`config.mk`:
```
export PLATFORM = asap7
export DESIGN_NAME = instr_mem_loader
export DESIGN_NICKNAME = d
export VERILOG_FILES = /design/src/rtl/instr_mem_loader.sv
export SDC_FILE = /design/constraint.sdc
export NUM_CORES = 1
export LEC_CHECK = 0
export ABC_AREA = 0
export BUFFER_PORTS_ARGS = -buffer_cell BUFx2_ASAP7_75t_R
export CAP_MARGIN = 20
export CORE_ASPECT_RATIO = 0.75
export CORE_MARGIN = 1
export CORE_UTILIZATION = 35
export CORNER = TC
export CTS_CLUSTER_SIZE = 20
export DETAILED_ROUTE_END_ITERATION = 10
export PLACE_DENSITY = 0.53
export SLEW_MARGIN = 20
export SYNTH_ARGS = -nofsm -noshare
export SYNTH_HDL_FRONTEND = slang
export SYNTH_SLANG_ARGS = --single-unit
```
`constraint.sdc`:
```
# times in ps, capacitances in fF
create_clock -name clk -period 280 [get_ports clk]
set_input_delay 56 -clock clk [delete_from_list [all_inputs] [get_ports clk]]
set_output_delay 56 -clock clk [all_outputs]
set_load 2 [all_outputs]
```
`src/rtl/instr_mem_loader.sv`:
```
// Byte-stream loader for the 19-bit instruction memory: header (address, count) then 3 bytes per word.
// Optional trailing checksum byte when LOADER_CHECKSUM_EN is defined.
module instr_mem_loader #(
    parameter int ADDR_W  = 12,
    parameter int INSTR_W = 19
) (
    input  logic               clk,
    input  logic               rst,
    input  logic               start,
    input  logic               in_valid,
    input  logic [7:0]         in_data,
    output logic               in_ready,
    output logic               wr_en,
    output logic [ADDR_W-1:0]  wr_addr,
    output logic [INSTR_W-1:0] wr_data,
    output logic               busy,
    output logic               done,
    output logic               chk_err
);

    typedef enum logic [3:0] {
        S_IDLE, S_A_LO, S_A_HI, S_C_LO, S_C_HI,
        S_B0, S_B1, S_B2, S_WRITE, S_FIN
`ifdef LOADER_CHECKSUM_EN
        , S_CHK
`endif
    } state_t;

    state_t            state_q, state_d;
    logic [ADDR_W-1:0] addr_q;
    logic [ADDR_W-1:0] cnt_q;   // words remaining minus one
    logic [7:0]        b0_q, b1_q;
    logic              hs;

    assign hs = in_valid & in_ready;

    // NOTE: sequential state uses non-blocking (<=) so every register samples pre-edge values.
    always_ff @(posedge clk or negedge rst) begin
        if (!rst) state_q <= S_IDLE;
        else      state_q <= state_d;
    end

    // NOTE: every output is defaulted first so no path through the case infers a latch.
    always_comb begin
        state_d  = state_q;
        in_ready = 1'b0;
        wr_en    = 1'b0;
        busy     = 1'b1;
        done     = 1'b0;
        unique case (state_q)
            S_IDLE: begin
                busy = 1'b0;
                if (start) state_d = S_A_LO;
            end
            S_A_LO: begin in_ready = 1'b1; if (in_valid) state_d = S_A_HI; end
            S_A_HI: begin in_ready = 1'b1; if (in_valid) state_d = S_C_LO; end
            S_C_LO: begin in_ready = 1'b1; if (in_valid) state_d = S_C_HI; end
            S_C_HI: begin in_ready = 1'b1; if (in_valid) state_d = S_B0;   end
            S_B0:   begin in_ready = 1'b1; if (in_valid) state_d = S_B1;   end
            S_B1:   begin in_ready = 1'b1; if (in_valid) state_d = S_B2;   end
            S_B2:   begin in_ready = 1'b1; if (in_valid) state_d = S_WRITE; end
            S_WRITE: begin
                wr_en = 1'b1;
                if (cnt_q != '0) state_d = S_B0;
`ifdef LOADER_CHECKSUM_EN
                else             state_d = S_CHK;
`else
                else             state_d = S_FIN;
`endif
            end
`ifdef LOADER_CHECKSUM_EN
            S_CHK:  begin in_ready = 1'b1; if (in_valid) state_d = S_FIN; end
`endif
            S_FIN: begin
                busy    = 1'b0;
                done    = 1'b1;
                state_d = S_IDLE;
            end
            default: state_d = S_IDLE;
        endcase
    end

    // NOTE: these are plain registers, not a memory array, so all of them take the reset value.
    always_ff @(posedge clk or negedge rst) begin
        if (!rst) begin
            addr_q  <= '0;
            cnt_q   <= '0;
            b0_q    <= '0;
            b1_q    <= '0;
            wr_addr <= '0;
            wr_data <= '0;
        end else begin
            if (hs) begin
                unique case (state_q)
                    S_A_LO: addr_q[7:0]        <= in_data;
                    S_A_HI: addr_q[ADDR_W-1:8] <= in_data[ADDR_W-9:0];
                    S_C_LO: cnt_q[7:0]         <= in_data;
                    S_C_HI: cnt_q[ADDR_W-1:8]  <= in_data[ADDR_W-9:0];
                    S_B0:   b0_q               <= in_data;
                    S_B1:   b1_q               <= in_data;
                    S_B2: begin
                        // Word and address are latched together so they stay stable through WRITE and FIN.
                        wr_addr <= addr_q;
                        wr_data <= {in_data[INSTR_W-17:0], b1_q, b0_q};
                    end
                    default: ;
                endcase
            end
            if (state_q == S_WRITE) begin
                addr_q <= addr_q + 1'b1;
                cnt_q  <= cnt_q - 1'b1;
            end
        end
    end

`ifdef LOADER_CHECKSUM_EN
    logic [7:0] xor_q;

    always_ff @(posedge clk or negedge rst) begin
        if (!rst) begin
            xor_q   <= '0;
            chk_err <= 1'b0;
        end else begin
            if (state_q == S_IDLE && start) begin
                xor_q   <= '0;
                chk_err <= 1'b0;
            end else if (hs) begin
                xor_q <= xor_q ^ in_data;
                if (state_q == S_CHK) chk_err <= (in_data != xor_q);
            end
        end
    end
`else
    assign chk_err = 1'b0;
`endif

endmodule

```
Word level (Yosys, flattened, before mapping)
Index checks and enable logic that the tools add are counted.
{"block": "totals", "register_bits": 75, "wordCells": 68, "inputBits": 12, "out_inout_bits": 36}
{"block": "op_classes", "reduce_logical": 17, "n_mux": 22, "addsub": 2, "eq_ne": 17, "bitwise": 1}
{"cell": "12-bit 2-to-1 mux", "n": 4}
{"cell": "4-bit 2-to-1 mux", "n": 11}
{"cell": "4-bit one-hot mux with 9 select lines", "n": 1}
{"cell": "4-bit by 3-bit equality test with 1-bit output (second input constant)", "n": 4}
{"cell": "8-bit 2-to-1 mux", "n": 2}
{"cell": "2-bit != test (second input constant)", "n": 8}
{"cell": "2-bit AND reduction", "n": 7}
{"cell": "12-bit by 1-bit adder with 12-bit output (second input constant)", "n": 1}
{"cell": "12-bit nonzero test", "n": 1}
{"cell": "12-bit by 1-bit subtractor with 12-bit output (second input constant)", "n": 1}
{"cell": "2-bit nonzero test", "n": 5}
{"cell": "4-bit by 2-bit equality test with 1-bit output (second input constant)", "n": 2}
{"cell": "4-bit equality test (second input constant)", "n": 2}
{"cell": "8-bit AND reduction", "n": 1}
{"cell": "7-bit OR reduction", "n": 1}
{"cell": "4-bit by 1-bit equality test with 1-bit output (second input constant)", "n": 1}
{"cell": "4-bit zero test", "n": 1}
{"cell": "1-bit 2-to-1 mux", "n": 4}
{"cell": "2-bit OR reduction", "n": 1}
{"cell": "1-bit bitwise AND", "n": 1}

Depth between registers and ports, before layout
Gate-level depths: netlist (run 1).
{"block": "depth", "depth_word": 6, "depth_mapped": 8, "ltp_nobuf": 6}

Worst setup path before layout (run 1)
No wires, ideal clock.
{"block": "synth_timing", "path_type": "register to register", "start": "reg addr_q[2]", "end": "reg addr_q[10]", "path_stages_with_launch": 6, "path_buffers": 0, "arrival_time_ps": 262.5, "setup_time_ps": 8.5, "path_slack_ps": 9.0, "required_ps": 271.5, "synth_period_minus_slack_ps": 271.0, "cell_sequence": "DFFASRHQNx1 > OR4x1 > OR3x1 > OR3x1 > OR2x2 > OA211x2"}
{"block": "synth_via", "elab_chain_len": 2}
{"item": "start: declaration", "line": "30", "source": "logic [ADDR_W-1:0] addr_q;"}
{"item": "start signal: assignment", "line": "95", "source": "S_A_LO: addr_q[7:0] <= in_data;"}
{"item": "start signal: indexed assignment", "line": "96", "source": "S_A_HI: addr_q[ADDR_W-1:8] <= in_data[ADDR_W-9:0];"}
{"item": "start signal: assignment", "line": "110", "source": "addr_q <= addr_q + 1'b1;"}
{"item": "12-bit by 1-bit adder with 12-bit output", "line": "110"}
{"item": "12-bit 2-to-1 mux", "line": "109", "source": "if (state_q == S_WRITE) begin"}
Every way passes these cells.
A chain may end at the register's enable or synchronous reset.

Worst setup path after layout (run 1)
{"block": "layout_timing", "start": "reg state_q[0]", "end": "out done"}
{"block": "layout_via", "elab_chain_len": 2}
{"item": "start: declaration", "line": "29", "source": "state_t state_q, state_d;"}
{"item": "start signal: assignment", "line": "40", "source": "else state_q <= state_d;"}
{"item": "4-bit equality test", "line": "50", "source": "unique case (state_q)"}
{"item": "1-bit 2-to-1 mux", "line": "50"}
{"item": "end: declaration", "line": "17", "source": "output logic done,"}
Every way passes these cells.

==> flow_summary.yaml, run 1 <==
status:
  outcome: "complete, but fails checks"
  violations: "negative setup slack"
clocking:
  clock_path_buffers: 2
  cts-root-buf: "BUFx4"
  clkSinkCount: 75
  insertion_delay_ps: 65
  htreeDepth: 3
  ctsHoldBuffers: 0
  clk_pin_slew_ps: 24
  numCtsBuffers: 9
  cts_tree: "done"
timing:
  timing.final.crit_period_ps: 302
  slew_viol_final: 0
  fin_crit_sh_pct: 108
  clock.fmax_mhz: 3310
  fin_ws_ps: -21.8
  relSlewSlack_pct: 55.5
  setup_viol: 10
  worst_slew_pin_slew_ps: 142
  final-hold-violation-count: 0
  hold-worst-slack_ps: 16.5
  skew_ps: 4.43
  rsz0062_at_grt: "yes"
die:
  rows: 40
  die_area_um2: 214
  fp.coreArea_um2: 157
  io-pin-count: 48
  die_w_um: 16.6
  initial_utilization_pct: 35.5
  die_y_um: 12.9
route:
  wl_m4_um: 71
  wl_m3_um: 526
  ant_nets: 0
  vias: 4011
  drt_iter0_drc: 56
  vias_per_cell: 6.38
  firstDrtPassIters: 3
  drc: 0
  routed_wl_um: 1130
  drt-m2-wl_um: 505
  wl_per_cell_um: 1.80
placement:
  dpl_cell_area_um2: 65.7
  post-place-ws_ps: 10.8
  gp_congestion: 0.543
  dp.cells: 596
  post-dp-hpwl_um: 790
  portBuffers: 46
pwr:
  p_per_area_nw_per_um2: 23200
  p_leak_nw: 52.9
  irDropWorstVdd_uv: 6150
logic_synthesis:
  yosysUniqueCellTypes: 36
  avgSynthCellArea_um2: 0.145
  ys_seq_area_share_pct: 51.0
  ys_seq_elements: 75
  synth_top_area_cell: "DFFASRHQNx1"
  yosys-top-cells-area: "DFFASRHQNx1 (51%), OA21x2 (9.5%), NAND2x1 (7.4%)"
  synth_async_sr_flop_share_pct: 100
  synth_ff_type: "DFFASRHQNx1"
  ys_warn_count: 1
  yosysTopAreaCellShare_pct: 51.0
  synthCells: 385
  synth_area_um2: 55.7
min_path:
  worstHoldPathType: "in -> async"
finish:
  area_growth_pct: 26.0
  nFillCells: 829
  stdcell_area_um2: 70.2
  fin_cells: 629
  layout.nets: 556
  antenna_cells: 0
  drive_gt1_share_pct: 35.3
  fin_util_pct: 44.8
global_route:
  grt_pass1_wl_um: 1810
  global_route.overflow_total: 0
  grt_pass1_vias: 3694
  grt_max_degree: 76
  grt_use_total_pct: 6.63
critical_path:
  crit_type: "reg -> out"
  critPathLaunchType: "register"
  crit_fanout: 3
  required_ps: 224
  cp.arrival_ps: 246
  worstSetupEndpointType: "output pin"
  reg2reg_slack_ps: -11
run:
  cap_viol_max_count: 0
## cells in the final DEF, fill, tap and decap left out, types with 3 or more instances in the layout
cell and count:
AND2x2 11, AND3x1 17, AND4x1 3, AO21x1 29
AO221x1 3, AO32x1 9, AOI21x1 6, BUFx12f 3
BUFx2 43, BUFx3 39, BUFx4 9, BUFx6f 6
BUFx8 4, DFFASRHQNx1 75, INVx1 56, NAND2x1 47
NOR2x1 8, OA211x2 3, OA21x2 52, OAI21x1 5
OR2x2 5, OR3x1 8, OR4x1 4, TIEHIx1 75
XNOR2x2 3
## synth_stat cells, drive strengths merged, types with 4 or more instances
master     instances
AND2              13
AND3              17
AND4               4
AO21              29
AO32               9
AOI21              6
BUF               18
DFFASRHQN         75
INV               60
NAND2             47
NOR2              10
OA21              52
OAI21              5
OR2                5
OR3                8
OR4                5
## critical path, cell delays in order, from the launching register on
cell and delay (ps):
DFFASRHQNx1 68, BUFx3 28, INVx4 8, BUFx6f 15, AND2x4 18, AND3x1 25, BUFx3 20
## cell type report
cell class	instances	area, µm²	area share [%]
Timing Repair Buffer	92	8.33	11.9
Multi-Input combinational cell	230	23.1	32.8
Clock inverter	2	0.175	0.249
Inverter	60	2.76	3.92
Clock buffer	14	1.82	2.59
Tap cell	80	2.33	3.32
Tie cell	76	3.32	4.73
Sequential cell	75	28.4	40.5
## power breakdown
part	switching [W]	total [W]	internal (W)
combinational	0.000355	0.000762	0.000407
sequential	0.0000957	0.000634	0.000538
clock	0.000110	0.000234	0.000124
total	0.000561	0.00163	0.00107
## cell families (layout without fill, tap and decap cells)
| group | after synthesis | after routing | share of synthesized area (%) |
|---|---|---|---|
| xor gates and xnor gates | 3 | 3 | 0.863 |
| other | 2 | 76 | 0.157 |
| AOI/OAI and AO/OA | 114 | 114 | 21.7 |
| buffers and inverters | 78 | 168 | 7.87 |
| and+or+nand+nor | 113 | 113 | 18.4 |
| DFF | 75 | 75 | 51.0 |
## stage by stage
step / setup TNS, ps / power [W]
final: -101 / 0.00163
after global placement: 0 / 0.00135
after global routing: -204 / 0.00169
after floorplan: 0 / 0.00118
after detailed placement: 0 / 0.00135
after CTS: -79.5 / 0.00163
## registers in the layout (all words and copies together), names as in the netlist
signal and flops:
state_q 4, wr_addr 12, b0_q 8, wr_data 19
addr_q 12, b1_q 8, cnt_q 12
## repair_timing
item	4_1_cts	5_1_grt
endpoints found under the setup margin	4	12
setup buffers	12	6
gates resized for setup	14	10
pin swaps	2	1
## worst paths after layout
path                                        startpoint                     end  cells after the start
worst max-delay path            state_q[0]$_DFFE_PN0P_                    done                      6
worst min-delay path                               rst  wr_addr[4]$_DFFE_PN0P_                      2
worst max register to register  state_q[0]$_DFFE_PN0P_    cnt_q[4]$_DFFE_PN0P_                      8
worst min register to register    cnt_q[1]$_DFFE_PN0P_    cnt_q[1]$_DFFE_PN0P_                      1
max in group asynchronous                          rst     b0_q[7]$_DFFE_PN0P_                      2
min in group clk                            in_data[0]     b1_q[0]$_DFFE_PN0P_                      2
## metal layers
layer  part of all wire (%)  up-vias  track usage [%]
M4                      6.3       41             2.83
M3                       46      150             12.4
M6                        0        0                0
M5                      2.6        0             1.67
M7                        0        -                0
M1                        -     1523                -
M2                       45     2297             15.7
No activity file was read; power rests on OpenSTA's default activity.
==> inputs of run 2 (changes only) <==
--- a/config.mk
+++ b/config.mk
@@ -19,3 +19,4 @@
 export SYNTH_ARGS = -nofsm -noshare
 export SYNTH_HDL_FRONTEND = slang
 export SYNTH_SLANG_ARGS = --single-unit
+export TNS_END_PERCENT = 30
==> run 2 against run 1 <==
The flow still finishes with violations (negative setup slack). Flip-flop and latch count is the same. First-iteration DRC count grew 5.4%. Largest power group unchanged. Worst hold slack gained 0.25 ps. Critical endpoint is now busy. Via count shrank 1.9%. Highest routed layer unchanged. Sequential power is essentially flat. Count of clock-buffer cells in the layout is the same. Critical path type unchanged. Cell count shrank 1.4%. Die area is the same. Worst setup slack lost 7.2 ps. Non-clock buffer count shrank 9. Global-route usage shrank 0.062 points. Critical path depth shrank 1.
==> flow_summary.yaml, run 2 (same netlist as run 1, synthesis figures left out) <==
status:
  outcome: "complete, but fails checks"
  violations: "negative setup slack"
finish:
  area_growth_pct: 23.2
  drive_gt1_share_pct: 33.9
  largest_register: "wr_data"
  largest_reg_flops: 19
  nFillCells: 835
  stdcell_area_um2: 68.7
  register_area_um2: 28.4
  fin_cells: 620
  layout.nets: 547
  antenna_cells: 0
  final_cell_mix: "DFFASRHQNx1 (75), TIEHIx1 (75), INVx1 (56)"
  multi_input_area_um2: 22.9
route:
  firstDrtPassIters: 3
  vias: 3933
  drc: 0
  vias_per_cell: 6.34
  wl_per_cell_um: 1.79
  drt_iter0_drc: 59
  routed_wl_um: 1110
  ant_nets: 0
global_route:
  grt_pass1_wl_um: 1790
  global_route.overflow_total: 0
  grt_pass1_vias: 3654
  grt_use_total_pct: 6.56
  grt_max_degree: 76
die:
  die_y_um: 12.9
  die_area_um2: 214
  fp.coreArea_um2: 157
  die_w_um: 16.6
  io-pin-count: 48
  initial_utilization_pct: 35.5
  rows: 40
clocking:
  cts-root-buf: "BUFx4"
  clk_pin_slew_ps: 24
  clkSinkCount: 75
  ctsHoldBuffers: 0
  clock_path_buffers: 2
  htreeDepth: 3
  insertion_delay_ps: 64
  cts_tree: "done"
  numCtsBuffers: 9
placement:
  dp.cells: 596
  portBuffers: 46
  dpl_cell_area_um2: 65.7
  post-dp-hpwl_um: 790
  gp_congestion: 0.543
timing:
  final-hold-violation-count: 0
  skew_ps: 4.37
  setup_viol: 4
  relSlewSlack_pct: 55.5
  timing.final.crit_period_ps: 309
  rsz0062_at_grt: "yes"
  clock.fmax_mhz: 3240
  fin_crit_sh_pct: 110
  worst_slew_pin_slew_ps: 142
  fin_ws_ps: -29.0
  slew_viol_final: 0
critical_path:
  worstSetupEndpointType: "output pin"
  cp.arrival_ps: 253
  required_ps: 224
  crit_type: "reg -> out"
  critPathLaunchType: "register"
  crit_fanout: 3
pwr:
  p_leak_nw: 49.1
  irDropWorstVdd_uv: 6020
  p_per_area_nw_per_um2: 23400
  power_w: 0.00160
min_path:
  worstHoldPathType: "in -> async"
run:
  cap_viol_max_count: 0
==> run 2: cell types whose count changed in the layout (fill, tap and decap cells not counted), sizes merged <==
| cell | previous run | this run |
|---|---|---|
| BUF | 106 | 97 |
==> run 2: stage by stage <==
stage	hold slack [ps]	setup slack [ps]	TNS, ps	utilization [%]
after CTS	18.8	-31.6	-109	43.5
after global routing	15.1	-39.5	-127	43.8
after detailed placement	59.0	10.8	0	41.9
after floorplan	34.8	8.96	0	-
after global placement	58.7	13.6	0	41.9
final	16.7	-29.0	-81.0	43.8
==> run 2: worst max-delay path, stage by stage (launching register included) <==
cell and delay (ps):
DFFASRHQNx1 77, BUFx3 32, XNOR2x2 29, AND3x1 24, INVx1 8, BUFx3 19
==> run 2: per-layer routing <==
layer  wire length, µm  GRT usage [%]  vias up
M5                  29           1.67        0
M3                 514           12.2      145
M1                   -              -     1505
M6                   0              0        0
M7                   0              0        -
M4                  77           2.83       41
M2                 487           15.6     2242
==> run 2: final timing paths <==
check	depth (start not counted)	slack [ps]	end	startpoint
worst max-delay path	5	-29	busy	state_q[0]$_DFFE_PN0P_
worst min-delay path	2	17	wr_addr[4]$_DFFE_PN0P_	rst
worst max register to register	7	4	cnt_q[10]$_DFFE_PN0P_	state_q[0]$_DFFE_PN0P_
worst min register to register	1	58	cnt_q[1]$_DFFE_PN0P_	cnt_q[1]$_DFFE_PN0P_
max in group asynchronous	2	220	b0_q[7]$_DFFE_PN0P_	rst
min in group clk	3	22	cnt_q[3]$_DFFE_PN0P_	in_data[3]
==> run 2: cell type report <==
class / count / area share [%]
clock buffers: 14 / 2.65
clock inverters: 2 / 0.255
inverters: 60 / 4.01
multi-input cells: 230 / 33.3
flip-flops and latches: 75 / 41.4
well taps: 80 / 3.40
tie cells: 76 / 4.84
repair buffers: 83 / 10.1
==> run 2: what timing repair did <==
action                     CTS  global route
resized for setup            3             6
setup endpoints to repair    4             7
pin swaps                    0             0
setup buffers                5             3
==> run 2: power by group <==
group	internal, W	switching (W)	total, W	leakage, nW
clock network	0.000124	0.000110	0.000233	2.54
registers	0.000538	0.0000969	0.000635	13.8
logic	0.000390	0.000346	0.000736	32.7
total	0.00105	0.000553	0.00160	49.1
==> inputs of run 3 (changes only) <==
--- a/config.mk
+++ b/config.mk
@@ -8,10 +8,10 @@
 export ABC_AREA = 0
 export BUFFER_PORTS_ARGS = -buffer_cell BUFx2_ASAP7_75t_R
 export CAP_MARGIN = 20
-export CORE_ASPECT_RATIO = 0.75
 export CORE_MARGIN = 1
 export CORE_UTILIZATION = 35
 export CORNER = TC
+export CTS_CLUSTER_DIAMETER = 25
 export CTS_CLUSTER_SIZE = 20
 export DETAILED_ROUTE_END_ITERATION = 10
 export PLACE_DENSITY = 0.53
==> run 3 against run 2 <==
The run still ends with negative setup slack unresolved. Cell count increased by 4.4%. Non-clock buffer count is 15 higher. Sequential power barely moved. Worst setup slack improved by 1.5 ps. Cell area grew 4.6%. Critical path type unchanged. Core utilization grew 2.2 points. Clock power fell by 12%. Clock skew rose by 0.67 ps. Highest routed layer unchanged.
==> flow_summary.yaml, run 3 (same netlist as run 1, synthesis figures left out) <==
placement:
  post-place-ws_ps: 6.64
  gp_congestion: 0.532
  post-dp-hpwl_um: 778
  portBuffers: 46
  dp.cells: 606
  dpl_cell_area_um2: 65.9
pwr:
  p_leak_nw: 55.0
  p_per_area_nw_per_um2: 22700
  irDropWorstVdd_uv: 3800
route:
  drc: 0
  vias_per_cell: 6.17
  routed_wl_um: 1150
  ant_nets: 0
  wl_per_cell_um: 1.77
  firstDrtPassIters: 4
  vias: 3992
  drt_iter0_drc: 47
finish:
  area_growth_pct: 28.8
  nFillCells: 818
  largest_reg_flops: 19
  final_cell_mix: "DFFASRHQNx1 (75), TIEHIx1 (75), INVx1 (55)"
  register_area_um2: 28.4
  multi_input_area_um2: 23.8
  antenna_cells: 0
  largest_register: "wr_data"
  layout.nets: 562
  drive_gt1_share_pct: 37.8
  fin_cells: 647
  stdcell_area_um2: 71.8
die:
  initial_utilization_pct: 35.7
  die_w_um: 14.6
  die_area_um2: 214
  fp.coreArea_um2: 156
  rows: 46
  die_y_um: 14.6
  io-pin-count: 48
critical_path:
  critPathTopFamily: "flip-flops"
  critical_path.max_stage_delay_ps: 78
  worstSetupEndpointType: "output pin"
  cpMaxStageDelayCell: "DFFASRHQNx1"
  crit_fanout: 3
  critPathLaunchType: "register"
  critPathLaunch: "state_q[0]$_DFFE_PN0P_"
  crit_type: "reg -> out"
  cp.buffers_inverters: 3
  crit_chain: "BUFx6f > XNOR2x2 > AND3x1 > INVx1 > BUFx3"
  required_ps: 224
  worstReg2RegStart: "state_q[0]$_DFFE_PN0P_"
  cp.arrival_ps: 252
global_route:
  grt_use_total_pct: 6.87
  grt_max_degree: 76
  grt_pass1_wl_um: 1840
  grt_pass1_vias: 3685
  global_route.overflow_total: 0
clocking:
  numCtsBuffers: 9
  cts-root-buf: "BUFx4"
  clk_pin_slew_ps: 25
  cts_tree: "done"
  clkSinkCount: 75
  clock_path_buffers: 2
  insertion_delay_ps: 65
  htreeDepth: 3
run:
  cap_viol_max_count: 0
timing:
  fin_ws_ps: -27.5
  slew_viol_final: 0
  skew_ps: 5.05
  clock.fmax_mhz: 3250
  rsz0062_at_grt: "yes"
  fin_crit_sh_pct: 110
  relSlewSlack_pct: 49.4
  setup_viol: 9
  timing.final.crit_period_ps: 307
  final-hold-violation-count: 0
  worst_slew_pin_slew_ps: 162
min_path:
  worstHoldPathType: "in -> async"
status:
  outcome: "complete, but fails checks"
  violations: "negative setup slack"
run 3: metrics by stage:
step                hold slack [ps]  utilization [%]  setup TNS, ps  power [W]
floorplan                      34.8                -              0    0.00118
global placement               60.6             42.2              0    0.00135
detailed placement             60.3             42.2              0    0.00136
CTS                            18.3             44.3           -103    0.00159
global route                   15.3             46.0           -199    0.00170
finish                         9.66             46.0           -124    0.00163
run 3: timing repair:
item | in CTS | in global routing
cloned | 0 | 0
endpoints found under the hold margin | 0 | 0
pin swaps | 2 | 15
endpoints found under the setup margin | 4 | 45
hold buffers | 0 | 0
setup buffers | 9 | 18
gates resized for setup | 18 | 28
run 3: routing by layer:
| metal | GRT usage, % | routed length [µm] | up-vias |
|---|---|---|---|
| M2 | 16.1 | 468 | 2245 |
| M4 | 2.29 | 90 | 38 |
| M1 | - | - | 1534 |
| M7 | 0 | 0 | - |
| M5 | 2.15 | 34 | 0 |
| M6 | 0 | 0 | 0 |
| M3 | 13.2 | 553 | 175 |
run 3: worst register-to-register path: cells and delay by family (launching register included):
family          cells  stage delay, ps
flops               1              75
compound gates      1              19
simple gates        3             121
buf+inv             4              59
run 3: final cells by class:
cell class,instances,area share (%)
inverter,60,3.86
clock inverter,4,0.406
multi-input combinational,230,33.1
tap,92,3.74
clock buffer,12,1.87
tie,76,4.63
timing repair buffer,98,12.8
sequential,75,39.6
run 3: final timing paths:
| kind | to | slack, ps | cells past startpoint |
|---|---|---|---|
| worst min register to register | cnt_q[1]$_DFFE_PN0P_ | 60 | 1 |
| worst max register to register | cnt_q[4]$_DFFE_PN0P_ | -13 | 8 |
| min in group clk | b0_q[5]$_DFFE_PN0P_ | 20 | 2 |
| worst max-delay path | busy | -27 | 5 |
| max in group asynchronous | wr_addr[4]$_DFFE_PN0P_ | 219 | 2 |
| worst min-delay path | wr_data[15]$_DFFE_PN0P_ | 10 | 2 |
run 3: power breakdown:
group | switching [W] | internal, W | total, W
Sequential | 0.0000955 | 0.000538 | 0.000633
Combinational | 0.000369 | 0.000425 | 0.000794
Clock | 0.000114 | 0.0000907 | 0.000204
